File: config.mk
export PLATFORM = ihp-sg13g2
export DESIGN_NAME = uart_tx_fifo
export DESIGN_NICKNAME = d
export VERILOG_FILES = /design/src/rtl/uart_tx_fifo.sv
export SDC_FILE = /design/constraint.sdc
export NUM_CORES = 1
export LEC_CHECK = 0
export ABC_CLOCK_PERIOD_IN_PS = 1900
export BUFFER_PORTS_ARGS = -buffer_cell sg13g2_buf_2
export CAP_MARGIN = 30
export CORE_MARGIN = 20
export CORE_UTILIZATION = 61
export CTS_BUF_LIST = sg13g2_buf_8 sg13g2_buf_16
export DETAILED_ROUTE_END_ITERATION = 8
export GPL_TIMING_DRIVEN = 0
export MAX_ROUTING_LAYER = Metal4
export PLACE_DENSITY = 0.91
export SLEW_MARGIN = 10
export SYNTH_ARGS = -nofsm -noshare
export SYNTH_HDL_FRONTEND = slang
export SYNTH_SLANG_ARGS = --single-unit
File: constraint.sdc
create_clock -name clk -period 1.9 [get_ports clk]
set_input_delay 0.475 -clock clk [delete_from_list [all_inputs] [get_ports clk]]
set_output_delay 0.475 -clock clk [all_outputs]
set_load 0.05 [all_outputs]
File: src/rtl/uart_tx_fifo.sv
// uart_tx_fifo: FIFO-buffered UART transmitter.
// Frames are 1 start bit, DATA_BITS data bits (LSB first), optional parity, 1 or 2 stop bits.
// Parity mode and stop-bit count are latched when a word is popped, so they apply per frame.
// Queued words go out back-to-back: the next word is popped on the last clk of the last stop bit.
// Tx_s is registered, so it trails the FSM state by one clk and is glitch-free on the pin.
module uart_tx_fifo #(
  parameter int DATA_BITS    = 8,
  parameter int FIFO_DEPTH   = 16,
  parameter int CLKS_PER_BIT = 16
) (
  input  logic                          clk,
  input  logic                          rst,
  input  logic                          in_valid,
  input  logic [DATA_BITS-1:0]          in_data,
  output logic                          in_ready,
  input  logic [1:0]                    parity_mode,
  input  logic                          two_stop,
  output logic                          Tx_s,
  output logic                          busy,
  output logic [$clog2(FIFO_DEPTH):0]   fifo_count,
  output logic                          overflow
);

  localparam int AW = $clog2(FIFO_DEPTH);
  localparam int CW = $clog2(CLKS_PER_BIT);
  localparam int IW = $clog2(DATA_BITS);

  typedef enum logic [2:0] {IDLE, START, DATA, PARITY, STOP} state_t;

  // FIFO storage and bookkeeping
  logic [DATA_BITS-1:0] mem [FIFO_DEPTH];
  logic [AW-1:0]        wr_ptr, rd_ptr;
  logic [AW:0]          count;
  logic                 full, empty, push, pop;

  // Transmitter state
  state_t               state_q, state_d;
  logic [CW-1:0]        clk_cnt;
  logic [IW-1:0]        bit_idx;
  logic                 stop_idx;
  logic [DATA_BITS-1:0] shift;
  logic                 par_en, par_bit, two_stop_q;
  logic                 tx_q, tx_d;
  logic                 bit_last;
  logic [DATA_BITS-1:0] head;

  assign full       = (count == (AW+1)'(FIFO_DEPTH));
  assign empty      = (count == '0);
  assign in_ready   = !full;
  assign push       = in_valid && !full;
  assign fifo_count = count;
  assign busy       = (state_q != IDLE) || !empty;
  assign Tx_s       = tx_q;
  assign bit_last   = (clk_cnt == CW'(CLKS_PER_BIT - 1));
  assign head       = mem[rd_ptr];

  // FIFO data write
  // NOTE: the storage array has no reset; only pointers and count need a known value, and
  // leaving the array unreset lets it map onto plain RAM.
  always_ff @(posedge clk) begin
    if (push) mem[wr_ptr] <= in_data;
  end

  // FIFO pointers, occupancy and sticky overflow flag
  // NOTE: sequential state always uses non-blocking assignments so every register samples
  // the pre-edge values, independent of block ordering.
  always_ff @(posedge clk or posedge rst) begin
    if (rst) begin
      wr_ptr   <= '0;
      rd_ptr   <= '0;
      count    <= '0;
      overflow <= 1'b0;
    end else begin
      if (push) wr_ptr <= wr_ptr + 1'b1;
      if (pop)  rd_ptr <= rd_ptr + 1'b1;
      case ({push, pop})
        2'b10:   count <= count + 1'b1;
        2'b01:   count <= count - 1'b1;
        default: count <= count;
      endcase
      if (in_valid && full) overflow <= 1'b1;
    end
  end

  // FSM state register
  always_ff @(posedge clk or posedge rst) begin
    if (rst) state_q <= IDLE;
    else     state_q <= state_d;
  end

  // Next-state, pop strobe and next serial bit
  // NOTE: every output of this block gets a default first, so no path can infer a latch.
  always_comb begin
    state_d = state_q;
    pop     = 1'b0;
    tx_d    = 1'b1;
    case (state_q)
      IDLE: begin
        tx_d = 1'b1;
        if (!empty) begin
          pop     = 1'b1;
          state_d = START;
        end
      end
      START: begin
        tx_d = 1'b0;
        if (bit_last) state_d = DATA;
      end
      DATA: begin
        tx_d = shift[0];
        if (bit_last && bit_idx == IW'(DATA_BITS - 1))
          state_d = par_en ? PARITY : STOP;
      end
      PARITY: begin
        tx_d = par_bit;
        if (bit_last) state_d = STOP;
      end
      STOP: begin
        tx_d = 1'b1;
        if (bit_last && stop_idx == two_stop_q) begin
          if (!empty) begin
            pop     = 1'b1;
            state_d = START;
          end else begin
            state_d = IDLE;
          end
        end
      end
      default: state_d = IDLE;
    endcase
  end

  // Bit timer, shift register, bit/stop indices, per-frame config and the serial output register
  always_ff @(posedge clk or posedge rst) begin
    if (rst) begin
      clk_cnt    <= '0;
      bit_idx    <= '0;
      stop_idx   <= 1'b0;
      shift      <= '0;
      par_en     <= 1'b0;
      par_bit    <= 1'b0;
      two_stop_q <= 1'b0;
      tx_q       <= 1'b1;
    end else begin
      tx_q <= tx_d;

      if (state_q == IDLE || bit_last) clk_cnt <= '0;
      else                             clk_cnt <= clk_cnt + 1'b1;

      if (state_q != DATA)  bit_idx <= '0;
      else if (bit_last)    bit_idx <= bit_idx + 1'b1;

      if (state_q != STOP)  stop_idx <= 1'b0;
      else if (bit_last)    stop_idx <= 1'b1;

      if (pop) begin
        shift      <= head;
        par_en     <= (parity_mode == 2'b01) || (parity_mode == 2'b10);
        par_bit    <= (parity_mode == 2'b10) ? ~^head : ^head;
        two_stop_q <= two_stop;
      end else if (state_q == DATA && bit_last) begin
        shift <= shift >> 1;
      end
    end
  end

endmodule

**Word level (Yosys, flattened, before mapping)**

Memories as Yosys holds them, arrays and structs flattened.
Cells that the tools add are included.

- Register bits: 37
- RAM bits: 128
- Bits of input ports: 14
- Output and inout port bits: 9
- Logic and storage cells: 82
- Memories kept: 1

Memory list:

| name | words | bits a word | read ports | clocked after Yosys merged registers in | write ports | line | source |
|---|---|---|---|---|---|---|---|
| mem | 16 | 8 | 1 | 0 | 1 | 31 | `logic [DATA_BITS-1:0] mem [FIFO_DEPTH];` |

- Add/subtract/negate cells: 6
- Eq/ne operators: 19
- Muxes and demuxes: 23
- Reduce and logical (&&, ||, !) cells: 20

Operator list:

| operator | number |
|---|---|
| $mux W3 | 8 |
| $mux W8 | 2 |
| $pmux W3 S5 | 1 |
| $add A4 B1 Y4 const B | 3 |
| $ne A2 B2 Y1 const B | 5 |
| $pmux W5 S2 | 1 |
| $mux W1 | 8 |
| $reduce_bool A2 Y1 | 4 |
| $reduce_xnor A8 Y1 | 1 |
| $reduce_xor A8 Y1 | 1 |
| $eq A3 B2 Y1 const B | 2 |
| $eq A3 B3 Y1 const B | 2 |
| $add A5 B1 Y5 const B | 1 |
| $eq A5 B5 Y1 const B | 1 |
| $logic_and A1 B1 Y1 | 5 |
| $logic_not A5 Y1 | 1 |
| $reduce_and A5 Y1 | 1 |
| $sub A5 B1 Y5 const B | 1 |
| $eq A2 B1 Y1 const B | 2 |
| $eq A2 B2 Y1 const B | 2 |
| $eq A4 B4 Y1 const B | 1 |
| $mux W4 | 1 |
| $add A3 B1 Y3 const B | 1 |
| $eq A3 B1 Y1 const B | 1 |
| 9 further kinds | 12 |

**Logic depth before layout (Yosys ltp)**

Gate-level depths: netlist of the first run.

- Depth after elaboration: 6
- Gate-level depth with buffers: 10
- Depth with buffers taken out: 7

**Worst setup path before layout of the first run**

No wires, ideal clock.

- Path kind: flip-flop to flip-flop
- Start point: register count[0], in the netlist fifo_count[0]
- End point: memory mem[12][7]
- Setup time: 0.122 ns
- Arrival time: 1.601 ns
- Required time: 1.778 ns
- Slack: 0.177 ns
- Stages on the path, launching flop included: 10
- Buffers on the path: 3
- Clock period less this slack: 1.723 ns
- Path through: dfrbpq_1 -> buf_8 -> nor4_2 -> nand2_1 -> and2_1 -> buf_4 -> nand3_1 -> nand2b_1 -> buf_8 -> mux2_1

- Cells in the longest elaborated chain, start to end: 5

RTL lines:

| item | line | source |
|---|---|---|
| from (decl) | 33 | `logic [AW:0] count;` |
| from (signal assigned) | 77 | `2'b10: count <= count + 1'b1;` |
| from (signal assigned) | 78 | `2'b01: count <= count - 1'b1;` |
| from (signal assigned) | 79 | `default: count <= count;` |
| $eq A5 B5 Y1 | 47 | `assign full = (count == (AW+1)'(FIFO_DEPTH));` |
| $logic_not A1 Y1 | n/a |  |
| via in_ready | 15 | `output logic in_ready,` |
| $logic_and A1 B1 Y1 | 50 | `assign push = in_valid && !full;` |
| $mux W1 | 61 | `if (push) mem[wr_ptr] <= in_data;` |
| $mux W1 (not written as such) | 61 |  |
| to (decl) | 31 |  |

The timed path passes the listed nets, and every way through them passes these cells.

**Final worst setup path of the first run**

- Start point: register rd_ptr[2]
- End point: register par_bit

- Cells in the longest elaborated chain, start to end: 3
- Elaborated cells between the ends (all ways): 4
- Those cells by class: 1 x mux; 2 x reduce/logical; 1 x memory

RTL lines:

| item | line | source |
|---|---|---|
| from (decl) | 32 | `logic [AW-1:0] wr_ptr, rd_ptr;` |
| from (signal assigned) | 75 | `if (pop) rd_ptr <= rd_ptr + 1'b1;` |
| $mem_v2 Z16 W8 (*) | n/a |  |
| $reduce_xor A8 Y1 / $reduce_xnor A8 Y1 (equally long branches) | 159 | `par_bit <= (parity_mode == 2'b10) ? ~^head : ^head;` |
| $mux W1 (*) | 159 |  |
| to (signal assigned) | 159 |  |
| to (decl) | 42 | `logic par_en, par_bit, two_stop_q;` |

Mark *: on every way between the ends. The rest lies on a longest branch, timed or not.
A chain may end at the register's enable or synchronous reset.

==> summary.txt, run 1 <==
Run status
  • Status: finished, violations left
  • Violated checks: max-fanout violations

Clock network
  • TritonCTS clock tree: done
  • Clk slew on worst S/H paths: 30 ps
  • CTS Sinks: 165
  • CTS buffer count: 49
  • Cts-stage hold buffer count: 0
  • Clk root buf: buf_8
  • H-tree Lvls: 5
  • Longest Clk Path Bufs: 3
  • Worst skew pair latency: 370 ps
  • Postcts setup bufs: 0

Critical path
  • Reg2Reg Depth: 10
  • Reg2reg start: rd_ptr[2]$_DFFE_PP0P_
  • Critical-path top delay cell: buf_1
  • Crit-path leading delay family: buffers and inverters
  • Max FO, Critical Path: 8
  • CP Buf/Inv Count: 3
  • CP peak stage delay: approximately 260 ps
  • Critical path data arrival time: between 2000 and 2500 ps
  • CP startpoint: rd_ptr[2]$_DFFE_PP0P_
  • Req. time, crit path: 2150 ps
  • CP Cell Sequence: buf_4, buf_4, buf_1, mux4_1, mux4_1, xor2_1, xnor2_1, nand2_1, or3_1, nand3_1
  • Critical Path End: par_bit$_DFFE_PP0P_
  • R2R Setup Slk: 100 ps
  • Type of origin of the critical path: flip-flop
  • Worst Setup End Kind: flip-flop
  • WP depth: 10
  • WS Path Type: reg2reg
  • Reg-to-Reg End: par_bit$_DFFE_PP0P_

Global route
  • Vias in the first global route: ~5400
  • Initial antenna violation count: 0
  • Gr busiest metal: Metal2
  • Global-route wire length before repair: between 30000 and 40000 um
  • Routing usage on Metal2: 0.2562
  • Overflow left after global routing: 0
  • Largest net degree at the start of global routing: 17
  • GRT Total Usage: 0.1318
  • Grt Metal4 use: 0.0009576
  • GRT Metal3 Usage: 0.1368

STA
  • Hold WS: 277.5 ps
  • Highest clock rate: 555.1 MHz
  • Slew Limit Fails: 0
  • Period utilization: 0.9482
  • Worst Skew: 8.350 ps
  • Final hold vios: 0
  • Unrepaired setup endpoints after global routing: false
  • Pins over their fanout limit: 1
  • Slew headroom: 0.8656
  • Min cycle time layout: ~1800 ps
  • Final setup fails: 0
  • Worst Tran Pin Value: 337.1 ps

Final layout
  • Area grow syn2layout: 19.71%
  • Ratio of cells with drive above 1 in the final layout: 0.1360
  • Most common cell after layout, fill and taps aside: dfrbpq_1
  • Layout net count: between 800 and 900
  • Final cell count without fillers: between 700 and 800
  • ANT cells: 0
  • Most frequent cells in the layout: dfrbpq_1, mux2_1, tiehi

Route
  • Drt wl/cell: 32.82 um
  • DRT Pass-1 Iters: 4
  • Via total after detailed routing: 5086
  • Residual DRC: 0
  • DRT antenna net count: 0
  • First DRT Iteration DRCs: 314
  • Post-Route WL: 26060 um
  • Vias/cell: approximately 6.4

Placement
  • Global placement routability congestion: 0.5727
  • Dpl cells: 740
  • Port Buffers: 14
  • HPWL Detailed: 18040 um

Yosys
  • Seq/Total Area, Yosys: 0.5572
  • Ys flop type: dfrbpq_1
  • Top post-synthesis cells by area: dfrbpq_1, mux2_1, mux4_1, buf_8, buf_4
  • Post-synthesis cell type count: 33
  • Syn_area_per_cell: 25.40 sq um
  • Area leader, netlist: dfrbpq_1
  • Post-synth top area share: 0.5572
  • Syn Inst Count: 571
  • Synth Register Bits: 165
  • Syn. warnings: 1
  • Synth Cell Area: 14510 sq um

Floorplan
  • Chip height: 194.2 um
  • Core ar.: 23220 sq um
  • Die area: 37720 sq um
  • FP Rows: 40
  • Starting Density: 0.6246
  • I/O pin cnt: 23
  • Tap Count: 0
  • Die X: between 150 and 200 um

Pwr
  • Switching share of power: 0.1978
  • Clock power share: 0.280
  • Sequential Power Share: 0.547
  • Comb power frac: 0.173
  • Internal power: around 10 mW
  • Worst VDD drop: between 0.01 and 0.015 V
  • Pwr/cell area: between 700 and 800 nW/um^2
  • Total power: 13.06 mW
  • Leakage power: 520.9 nW
  • Net Sw Power: about 2.6 mW

Hold path
  • Hold Path Class: reg2reg

Flow run
  • Max Cap Viol: 0
-- metal layers --
metal,wire (um),share of wire
Metal5,0,0
Metal4,830,0.032
Metal3,10440,0.40
Metal2,14790,0.57
-- power by group through the flow --
stage                     logic (mW)  clock network, mW  registers (mW)
final                           2.26               3.66            7.14
after global routing            2.42               3.82            7.24
after detailed placement        2.21                  0            7.17
after CTS                       2.25               3.66            7.14
after floorplan                 1.72                  0            7.07
after global placement          2.13                  0            7.07
-- synth_stat cells, types with 13 or more instances --
library cell	n
buf_1	22
buf_4	17
a21oi_1	16
xnor2_1	16
dfrbpq_1	165
o21ai_1	13
mux2_1	131
nor2_1	18
nand2_1	26
mux4_1	39
-- metrics by stage --
stage	instance area [sq um]	util	TNS, ps	worst slack (ps)
after detailed placement	15760	0.6785	-3980	-892.4
after global routing	17370	0.7477	0	6.857
after global placement	15550	0.6698	0	303.1
after CTS	17340	0.7466	0	14.43
final	17370	0.7477	0	98.44
after floorplan	15430	-	0	177.0
-- what timing repair did --
action | CTS | global route
pin swaps | 1 | 2
gates resized for setup | 12 | 4
setup endpoints to repair | 9 | 2
-- sequential cells by signal, summed over array words and instances, names as in the netlist, 3 cells and up --
name / count
fifo_count: 5
bit_idx: 3
clk_cnt: 4
rd_ptr: 4
shift: 8
wr_ptr: 4
mem: 128
state_q: 3
-- final cells by class --
cell class | instances | area (sq um)
Buffer | 56 | 807.4
Clock buffer | 49 | 1504
Clock inverter | 5 | 27.22
Fill cell | 846 | 5859
Inverter | 10 | 54.43
Multi-Input combinational cell | 339 | 5554
Sequential cell | 165 | 8085
Tie cell | 128 | 929.0
Timing Repair Buffer | 42 | 404.6
-- how the worst min path moves through the flow --
stage / from / end / slack (ps) / depth (start not counted)
finish: overflow$_DFFE_PP0P_ / overflow$_DFFE_PP0P_ / 280 / 1
global route: in_valid / overflow$_DFFE_PP0P_ / 280 / 3
CTS: in_valid / overflow$_DFFE_PP0P_ / 280 / 3
detailed placement: overflow$_DFFE_PP0P_ / overflow$_DFFE_PP0P_ / 280 / 1
global placement: overflow$_DFFE_PP0P_ / overflow$_DFFE_PP0P_ / 270 / 1
floorplan: shift[1]$_DFFE_PP0P_ / shift[1]$_DFFE_PP0P_ / 260 / 2
-- cell families after synthesis --
family	Yosys count	share of synthesized area
AO/OA/AOI/OAI	38	0.02563
XOR/XNOR	28	0.02802
buffers and inverters	66	0.05941
flip-flops	165	0.5572
multiplexers	170	0.2663
other	1	0.0005003
AND/OR/NAND/NOR	103	0.06292
No activity file was read; power rests on OpenSTA's default activity.
==> run 2: changes to the inputs <==
ABC_CLOCK_PERIOD_IN_PS = 1500   (was 1900)
CORE_MARGIN = default   (was 20)
CORE_UTILIZATION = 55   (was 61)
PLACE_DENSITY = 0.87   (was 0.91)
REMOVE_ABC_BUFFERS = 1   (was default)
clock period = 1.5 ns   (was 1.9 ns; I/O delays follow)
==> run 2 against run 1 <==
Net effect:
- the flow finishes with violations (max-fanout violations, negative setup slack)
- highest routed layer unchanged
- clock power up 27%
- count of clock-buffer cells in the layout unchanged
- first-iteration DRC count down 25%
- sequential power up 28%
- core utilization down 6.9 points
- clock skew down 3.6 ps
- global-route usage down 0.46 points
- critical path type unchanged
- total power up 28%
==> summary.txt, run 2 (synthesized netlist as in run 1, its figures left out) <==
Placement
  • Dpl cells: 710 (was 740)
  • HPWL Detailed: 16900 um (was 18040 um)
  • Port Buffers: 22 (was 14)
  • Cell Area, Placed: 15150 sq um (was 15760 sq um)
  • Global placement routability congestion: 0.5541 (was 0.5727)

Critical path
  • Critical-path top delay cell: dfrbpq_2 (was buf_1)
  • CP peak stage delay: 280 ps (was 260 ps)
  • Req. time, crit path: 1760 ps (was 2150 ps)
  • Worst Setup End Kind: flip-flop (unchanged)
  • Type of origin of the critical path: flip-flop (unchanged)
  • Critical path data arrival time: 1850 ps (was 2050 ps)
  • Max FO, Critical Path: 8 (unchanged)
  • CP Cell Sequence: buf_16, mux4_1, mux4_1, xnor2_1, or3_1, and3_1, or3_1, nand3_1 (was buf_4, buf_4, buf_1, mux4_1, mux4_1, xor2_1, xnor2_1, nand2_1, or3_1, nand3_1)
  • WS Path Type: reg2reg (unchanged)

Floorplan
  • Chip height: 197.4 um (was 194.2 um)
  • Starting Density: 0.5649 (was 0.6246)
  • Die X: 197.4 um (was 194.2 um)
  • Tap Count: 0 (unchanged)
  • FP Rows: 42 (was 40)
  • Die area: 38970 sq um (was 37720 sq um)
  • Core ar.: 25680 sq um (was 23220 sq um)
  • I/O pin cnt: 23 (unchanged)

Route
  • Drt wl/cell: 33.05 um (was 32.82 um)
  • First DRT Iteration DRCs: 234 (was 314)
  • Via total after detailed routing: 5081 (was 5086)
  • Vias/cell: 6.328 (was 6.406)
  • DRT antenna net count: 0 (unchanged)
  • DR WL Metal3: 10620 um (was 10440 um)
  • Residual DRC: 0 (unchanged)
  • DRT Pass-1 Iters: 4 (unchanged)
  • Max layer used: Metal4 (unchanged)
  • Post-Route WL: 26540 um (was 26060 um)
  • Metal4 wire length: 628 um (was 830 um)
  • DRT Metal2 WL: 15290 um (was 14790 um)

Pwr
  • Leakage power: 666.9 nW (was 520.9 nW)
  • Worst VDD drop: 0.02322 V (was 0.01094 V)
  • Pwr/cell area: 956.0 nW/um^2 (was 752.0 nW/um^2)

Clock network
  • CTS buffer count: 49 (unchanged)
  • Longest Clk Path Bufs: 3 (unchanged)
  • CTS Sinks: 165 (unchanged)
  • Worst skew pair latency: 370 ps (about the same)
  • Clk root buf: buf_8 (unchanged)
  • H-tree Lvls: 5 (unchanged)
  • Clk slew on worst S/H paths: 30 ps (about the same)
  • TritonCTS clock tree: done (unchanged)
  • Cts-stage hold buffer count: 0 (unchanged)

STA
  • Hold WS: 197.1 ps (was 277.5 ps)
  • Final setup fails: 1 (was 0)
  • Pins over their fanout limit: 1 (unchanged)
  • Highest clock rate: 627.6 MHz (was 555.1 MHz)
  • Worst Tran Pin Value: 334.2 ps (was 337.1 ps)
  • Slew headroom: 0.8667 (was 0.8656)
  • Slew Limit Fails: 0 (unchanged)
  • Min cycle time layout: 1593 ps (was 1802 ps)
  • Unrepaired setup endpoints after global routing: true (was false)
  • Final hold vios: 0 (unchanged)
  • Worst Skew: 4.791 ps (was 8.350 ps)
  • Setup_tns: -93.38 ps (was 0 ps)
  • Period utilization: 1.062 (was 0.9482)
  • Worst Slack Setup Final: -93.38 ps (was 98.44 ps)

Final layout
  • Largest Register: mem (unchanged)
  • Ratio of cells with drive above 1 in the final layout: 0.1656 (was 0.1360)
  • Area grow syn2layout: 20.21% (was 19.71%)
  • Max reg flops: 128 (unchanged)
  • Most frequent cells in the layout: dfrbpq_1, mux2_1, tiehi (unchanged)
  • Most common cell after layout, fill and taps aside: dfrbpq_1 (unchanged)
  • Final cell count without fillers: 803 (was 794)
  • Post-route cell area: 17440 sq um (was 17370 sq um)
  • ANT cells: 0 (unchanged)
  • Layout net count: 814 (was 805)

Flow run
  • Max Cap Viol: 0 (unchanged)

Run status
  • Violated checks: max-fanout violations, negative setup slack (was max-fanout violations)
  • Status: finished, violations left (unchanged)

Global route
  • Largest net degree at the start of global routing: 17 (unchanged)
  • Vias in the first global route: 5272 (was 5405)
  • GRT Total Usage: 0.1272 (was 0.1318)
  • Initial antenna violation count: 0 (unchanged)
  • Overflow left after global routing: 0 (unchanged)
  • Global-route wire length before repair: 40100 um (was 39930 um)

Hold path
  • Hold Path Class: in2reg (was reg2reg)
## run 2: changes by cell type in the layout (fill, tap and decap cells not counted), moves of 5 or more
cell	previous run	this run
buf_1	44	52
buf_2	18	31
buf_4	18	10
buf_8	49	44
nand2_1	26	19
nand2_2	0	7
## run 2: layout make-up
cell class                      instances  area [sq um]
Timing Repair Buffer                  107          1199
Tie cell                              128         929.0
Inverter                               10         54.43
Fill cell                            1050          8243
Multi-Input combinational cell        339          5632
Clock buffer                           49          1504
Sequential cell                       165          8092
Clock inverter                          5         27.22
## run 2: final timing paths
path	start	to	slack, ps	depth (start not counted)
worst max register to register	rd_ptr[0]$_DFFE_PP0P_	par_bit$_DFFE_PP0P_	-90	8
min in group asynchronous	rst	shift[7]$_DFFE_PP0P_	410	3
max in group asynchronous	rst	bit_idx[1]$_DFFE_PP0P_	580	5
worst min-delay path	in_valid	overflow$_DFFE_PP0P_	200	3
worst max-delay path	rd_ptr[0]$_DFFE_PP0P_	par_bit$_DFFE_PP0P_	-90	8
worst min register to register	overflow$_DFFE_PP0P_	overflow$_DFFE_PP0P_	280	1
## run 2: stage by stage
| stage | total power, mW | setup WS [ps] | utilization |
|---|---|---|---|
| finish | 16.67 | -93.38 | 0.6790 |
| global route | 17.24 | -184.4 | 0.6790 |
| CTS | 16.50 | -155.2 | 0.6675 |
| detailed placement | 11.73 | -572.4 | 0.5901 |
| global placement | 11.51 | -1369 | 0.5771 |
| floorplan | 10.97 | -820.9 | - |
## run 2: timing repair
action / CTS / global route
endpoints found under the hold margin: 0 / 0
endpoints found under the setup margin: 145 / 30
resized for setup: 47 / 18
setup buffers: 21 / 19
pin swaps: 5 / 17
## run 2: per-layer routing
metal   up-vias  track usage
Metal5        -            -
Metal4        0     0.003524
Metal3      101       0.1339
Metal2     2442       0.2422
Metal1     2538            -
## run 2: power breakdown
group          switching [mW]  internal, mW  total [mW]
sequential              0.713          8.40        9.11
clock                    1.47          3.17        4.64
combinational            1.19          1.73        2.92
## run 2: critical path, delay by kind of cell, from the launching register on
kind                      cells  cell delay [ps]
xor gates and xnor gates      1              140
buffers and inverters         1              130
DFF                           1              280
muxes                         2              480
and+or+nand+nor               4              430
==> run 3: changes to the inputs <==
--- a/config.mk
+++ b/config.mk
@@ -10,4 +10,7 @@
 export CAP_MARGIN = 30
-export CORE_UTILIZATION = 55
+export CELL_PAD_IN_SITES_DETAIL_PLACEMENT = 1
+export CELL_PAD_IN_SITES_GLOBAL_PLACEMENT = 2
+export CORE_UTILIZATION = 42
 export CTS_BUF_LIST = sg13g2_buf_8 sg13g2_buf_16
+export CTS_CLUSTER_DIAMETER = 100
 export DETAILED_ROUTE_END_ITERATION = 8
@@ -15,3 +18,3 @@
 export MAX_ROUTING_LAYER = Metal4
-export PLACE_DENSITY = 0.87
+export PLACE_DENSITY = 0.86
 export REMOVE_ABC_BUFFERS = 1
--- a/constraint.sdc
+++ b/constraint.sdc
@@ -3,2 +3,2 @@
 set_output_delay 0.375 -clock clk [all_outputs]
-set_load 0.05 [all_outputs]
+set_load 0.02 [all_outputs]
==> run 3 against run 2 <==
Net effect:
- the flow still finishes with violations (max-fanout violations, negative setup slack)
- sequential power about the same
- total power increased by 0.32%
- routed wire length increased by 12%
- clock skew increased by 9.9 ps
- die area increased by 25%
- maximum frequency decreased by 5.4%
- global-route usage decreased by 1.6 points
- register-to-register slack got worse by 90 ps
- worst setup slack got worse by 91 ps
- first-iteration DRC count decreased by 13%
- flip-flop and latch count unchanged
- highest routed layer unchanged
==> summary.txt, run 3 (synthesized netlist as in run 1, its figures left out) <==
Pwr
  • Pwr/cell area: 934.7 nW/um^2 (was 956.0 nW/um^2)
  • Comb power frac: 0.177 (was 0.175)
  • Net Sw Power: 3.339 mW (was 3.375 mW)
  • Sequential Power Share: 0.543 (was 0.546)
  • Switching share of power: 0.1997 (was 0.2025)
  • Clock power share: 0.279 (about the same)
  • Leakage power: 1051 nW (was 666.9 nW)
  • Internal power: 13.38 mW (was 13.29 mW)
  • Worst VDD drop: 0.01608 V (was 0.02322 V)

Clock network
  • CTS Sinks: 165 (unchanged)
  • CTS buffer count: 49 (unchanged)
  • Clk root buf: buf_8 (unchanged)
  • Longest Clk Path Bufs: 3 (unchanged)
  • TritonCTS clock tree: done (unchanged)
  • Worst skew pair latency: 380 ps (was 370 ps)
  • H-tree Lvls: 5 (unchanged)
  • Clk slew on worst S/H paths: 30 ps (about the same)

Global route
  • Overflow left after global routing: 0 (unchanged)
  • Largest net degree at the start of global routing: 17 (unchanged)
  • Vias in the first global route: 5549 (was 5272)
  • GRT Total Usage: 0.1108 (was 0.1272)
  • Global-route wire length before repair: 43540 um (was 40100 um)
  • Initial antenna violation count: 0 (unchanged)

STA
  • Highest clock rate: 593.6 MHz (was 627.6 MHz)
  • Min cycle time layout: 1685 ps (was 1593 ps)
  • Slew headroom: 0.8634 (was 0.8667)
  • Worst Skew: 14.67 ps (was 4.791 ps)
  • Hold WS: 195.3 ps (was 197.1 ps)
  • Pins over their fanout limit: 1 (unchanged)
  • Final setup fails: 3 (was 1)
  • Slew Limit Fails: 0 (unchanged)
  • Unrepaired setup endpoints after global routing: true (unchanged)
  • Worst Tran Pin Value: 342.4 ps (was 334.2 ps)
  • Final hold vios: 0 (unchanged)
  • Worst Slack Setup Final: -184.6 ps (was -93.38 ps)
  • Period utilization: 1.123 (was 1.062)

Placement
  • HPWL Detailed: 19520 um (was 16900 um)
  • Port Buffers: 22 (unchanged)
  • Global placement routability congestion: 0.5483 (was 0.5541)
  • Cell Area, Placed: 15150 sq um (unchanged)

Final layout
  • Post-route cell area: 17890 sq um (was 17440 sq um)
  • FILL cells: 1975 (was 1050)
  • Utilization after layout: 0.5322 (was 0.6790)
  • Area grow syn2layout: 23.34% (was 20.21%)
  • Ratio of cells with drive above 1 in the final layout: 0.1803 (was 0.1656)
  • Most common cell after layout, fill and taps aside: dfrbpq_1 (unchanged)
  • Max reg flops: 128 (unchanged)
  • Layout net count: 843 (was 814)
  • Largest Register: mem (unchanged)
  • ANT cells: 0 (unchanged)
  • Most frequent cells in the layout: dfrbpq_1, mux2_1, tiehi (unchanged)

Critical path
  • Reg-to-Reg End: par_bit$_DFFE_PP0P_ (unchanged)
  • CP peak stage delay: 280 ps (about the same)
  • Req. time, crit path: 1750 ps (was 1760 ps)
  • Max FO, Critical Path: 8 (unchanged)
  • Type of origin of the critical path: flip-flop (unchanged)
  • Critical-path top delay cell: mux4_1 (was dfrbpq_2)
  • R2R Setup Slk: -180 ps (was -90 ps)
  • Reg2Reg Depth: 9 (was 8)
  • Worst Setup End Kind: flip-flop (unchanged)
  • Critical path data arrival time: 1930 ps (was 1850 ps)
  • WS Path Type: reg2reg (unchanged)
  • Reg2reg start: rd_ptr[0]$_DFFE_PP0P_ (unchanged)
  • CP Cell Sequence: buf_16, buf_16, mux4_1, mux4_1, xnor2_1, or3_1, and3_1, o21ai_1, nand3_1 (was buf_16, mux4_1, mux4_1, xnor2_1, or3_1, and3_1, or3_1, nand3_1)

Hold path
  • Hold_sp: two_stop (was in_valid)
  • Hold Path Class: in2reg (unchanged)
  • Hold depth: 2 (was 3)
  • Worst Hold End: two_stop_q$_DFFE_PP0P_ (was overflow$_DFFE_PP0P_)

Route
  • Metal4 wire length: 803 um (was 628 um)
  • DRT antenna net count: 0 (unchanged)
  • Residual DRC: 0 (unchanged)
  • DRT Metal2 WL: 17290 um (was 15290 um)
  • Drt wl/cell: 35.81 um (was 33.05 um)
  • Via total after detailed routing: 5188 (was 5081)
  • DRT Pass-1 Iters: 4 (unchanged)
  • First DRT Iteration DRCs: 204 (was 234)
  • Max layer used: Metal4 (unchanged)
  • Post-Route WL: 29800 um (was 26540 um)
  • Vias/cell: 6.236 (was 6.328)
  • DR WL Metal3: 11700 um (was 10620 um)

Floorplan
  • Core ar.: 33620 sq um (was 25680 sq um)
  • Die area: 48770 sq um (was 38970 sq um)
  • Chip height: 220.8 um (was 197.4 um)
  • FP Rows: 48 (was 42)
  • I/O pin cnt: 23 (unchanged)
  • Die X: 220.8 um (was 197.4 um)
  • Starting Density: 0.4315 (was 0.5649)
  • Tap Count: 0 (unchanged)

Run status
  • Status: finished, violations left (unchanged)
  • Violated checks: max-fanout violations, negative setup slack (unchanged)

Flow run
  • Max Cap Viol: 0 (unchanged)
-- run 3: changes by cell type in the layout (fill, tap and decap cells not counted), sizes merged --
cell  change
buf      +29
-- run 3: per-stage QoR --
step | setup slack, ps | TNS [ps] | instances | power (mW)
floorplan | -820.9 | -5576 | 642 | 10.88
global route | -334.4 | -4536 | 832 | 17.30
CTS | -186.8 | -202.4 | 801 | 16.53
detailed placement | -1014 | -38920 | 710 | 11.73
global placement | -1456 | -39070 | 664 | 11.46
finish | -184.6 | -268.1 | 832 | 16.72
-- run 3: power by group through the flow --
| stage | sequential, mW | combinational (mW) | clock, mW |
|---|---|---|---|
| 4_1_cts | 9.08 | 2.77 | 4.68 |
| 5_1_grt | 9.23 | 3.19 | 4.88 |
| 3_5_place_dp | 9.14 | 2.59 | 0 |
| 3_3_place_gp | 9.00 | 2.46 | 0 |
| 2_1_floorplan | 8.90 | 1.98 | 0 |
| 6_report | 9.09 | 2.96 | 4.67 |
-- run 3: cell type report --
class | instances | area (sq um) | area share
repair buffers | 136 | 1635 | 0.09137
clock inverters | 5 | 27.22 | 0.001521
multi-input cells | 339 | 5646 | 0.3156
clock buffers | 49 | 1504 | 0.08407
flip-flops and latches | 165 | 8096 | 0.4525
inverters | 10 | 54.43 | 0.003042
tie cells | 128 | 929.0 | 0.05192
-- run 3: how the worst max path moves through the flow --
stage	startpoint	to	slack (ps)	depth (start not counted)
6_report	rd_ptr[0]$_DFFE_PP0P_	par_bit$_DFFE_PP0P_	-180	9
5_1_grt	rd_ptr[0]$_DFFE_PP0P_	par_bit$_DFFE_PP0P_	-330	10
4_1_cts	rd_ptr[0]$_DFFE_PP0P_	par_bit$_DFFE_PP0P_	-190	9
3_5_place_dp	rd_ptr[0]$_DFFE_PP0P_	par_bit$_DFFE_PP0P_	-1010	10
3_3_place_gp	rd_ptr[0]$_DFFE_PP0P_	par_bit$_DFFE_PP0P_	-1460	7
2_1_floorplan	rd_ptr[0]$_DFFE_PP0P_	par_bit$_DFFE_PP0P_	-820	7
-- run 3: layer usage --
metal,up-vias,global-route usage
Metal5,-,-
Metal4,0,0.001444
Metal3,93,0.1159
Metal2,2482,0.2138
Metal1,2613,-
-- run 3: repair_timing --
| item | in CTS | in global routing |
|---|---|---|
| setup buffers | 40 | 35 |
| pin swaps | 11 | 17 |
| gates resized for setup | 51 | 25 |
| hold buffers | 0 | 0 |
| setup endpoints to repair | 144 | 127 |
-- run 3: critical path, delay by kind of cell (launching register included) --
kind / cells / cell delay [ps]
buffers and inverters: 2 / 170
multiplexers: 2 / 530
flip-flops: 1 / 230
XOR/XNOR: 1 / 140
AO/OA/AOI/OAI: 1 / 100
AND/OR/NAND/NOR: 3 / 360
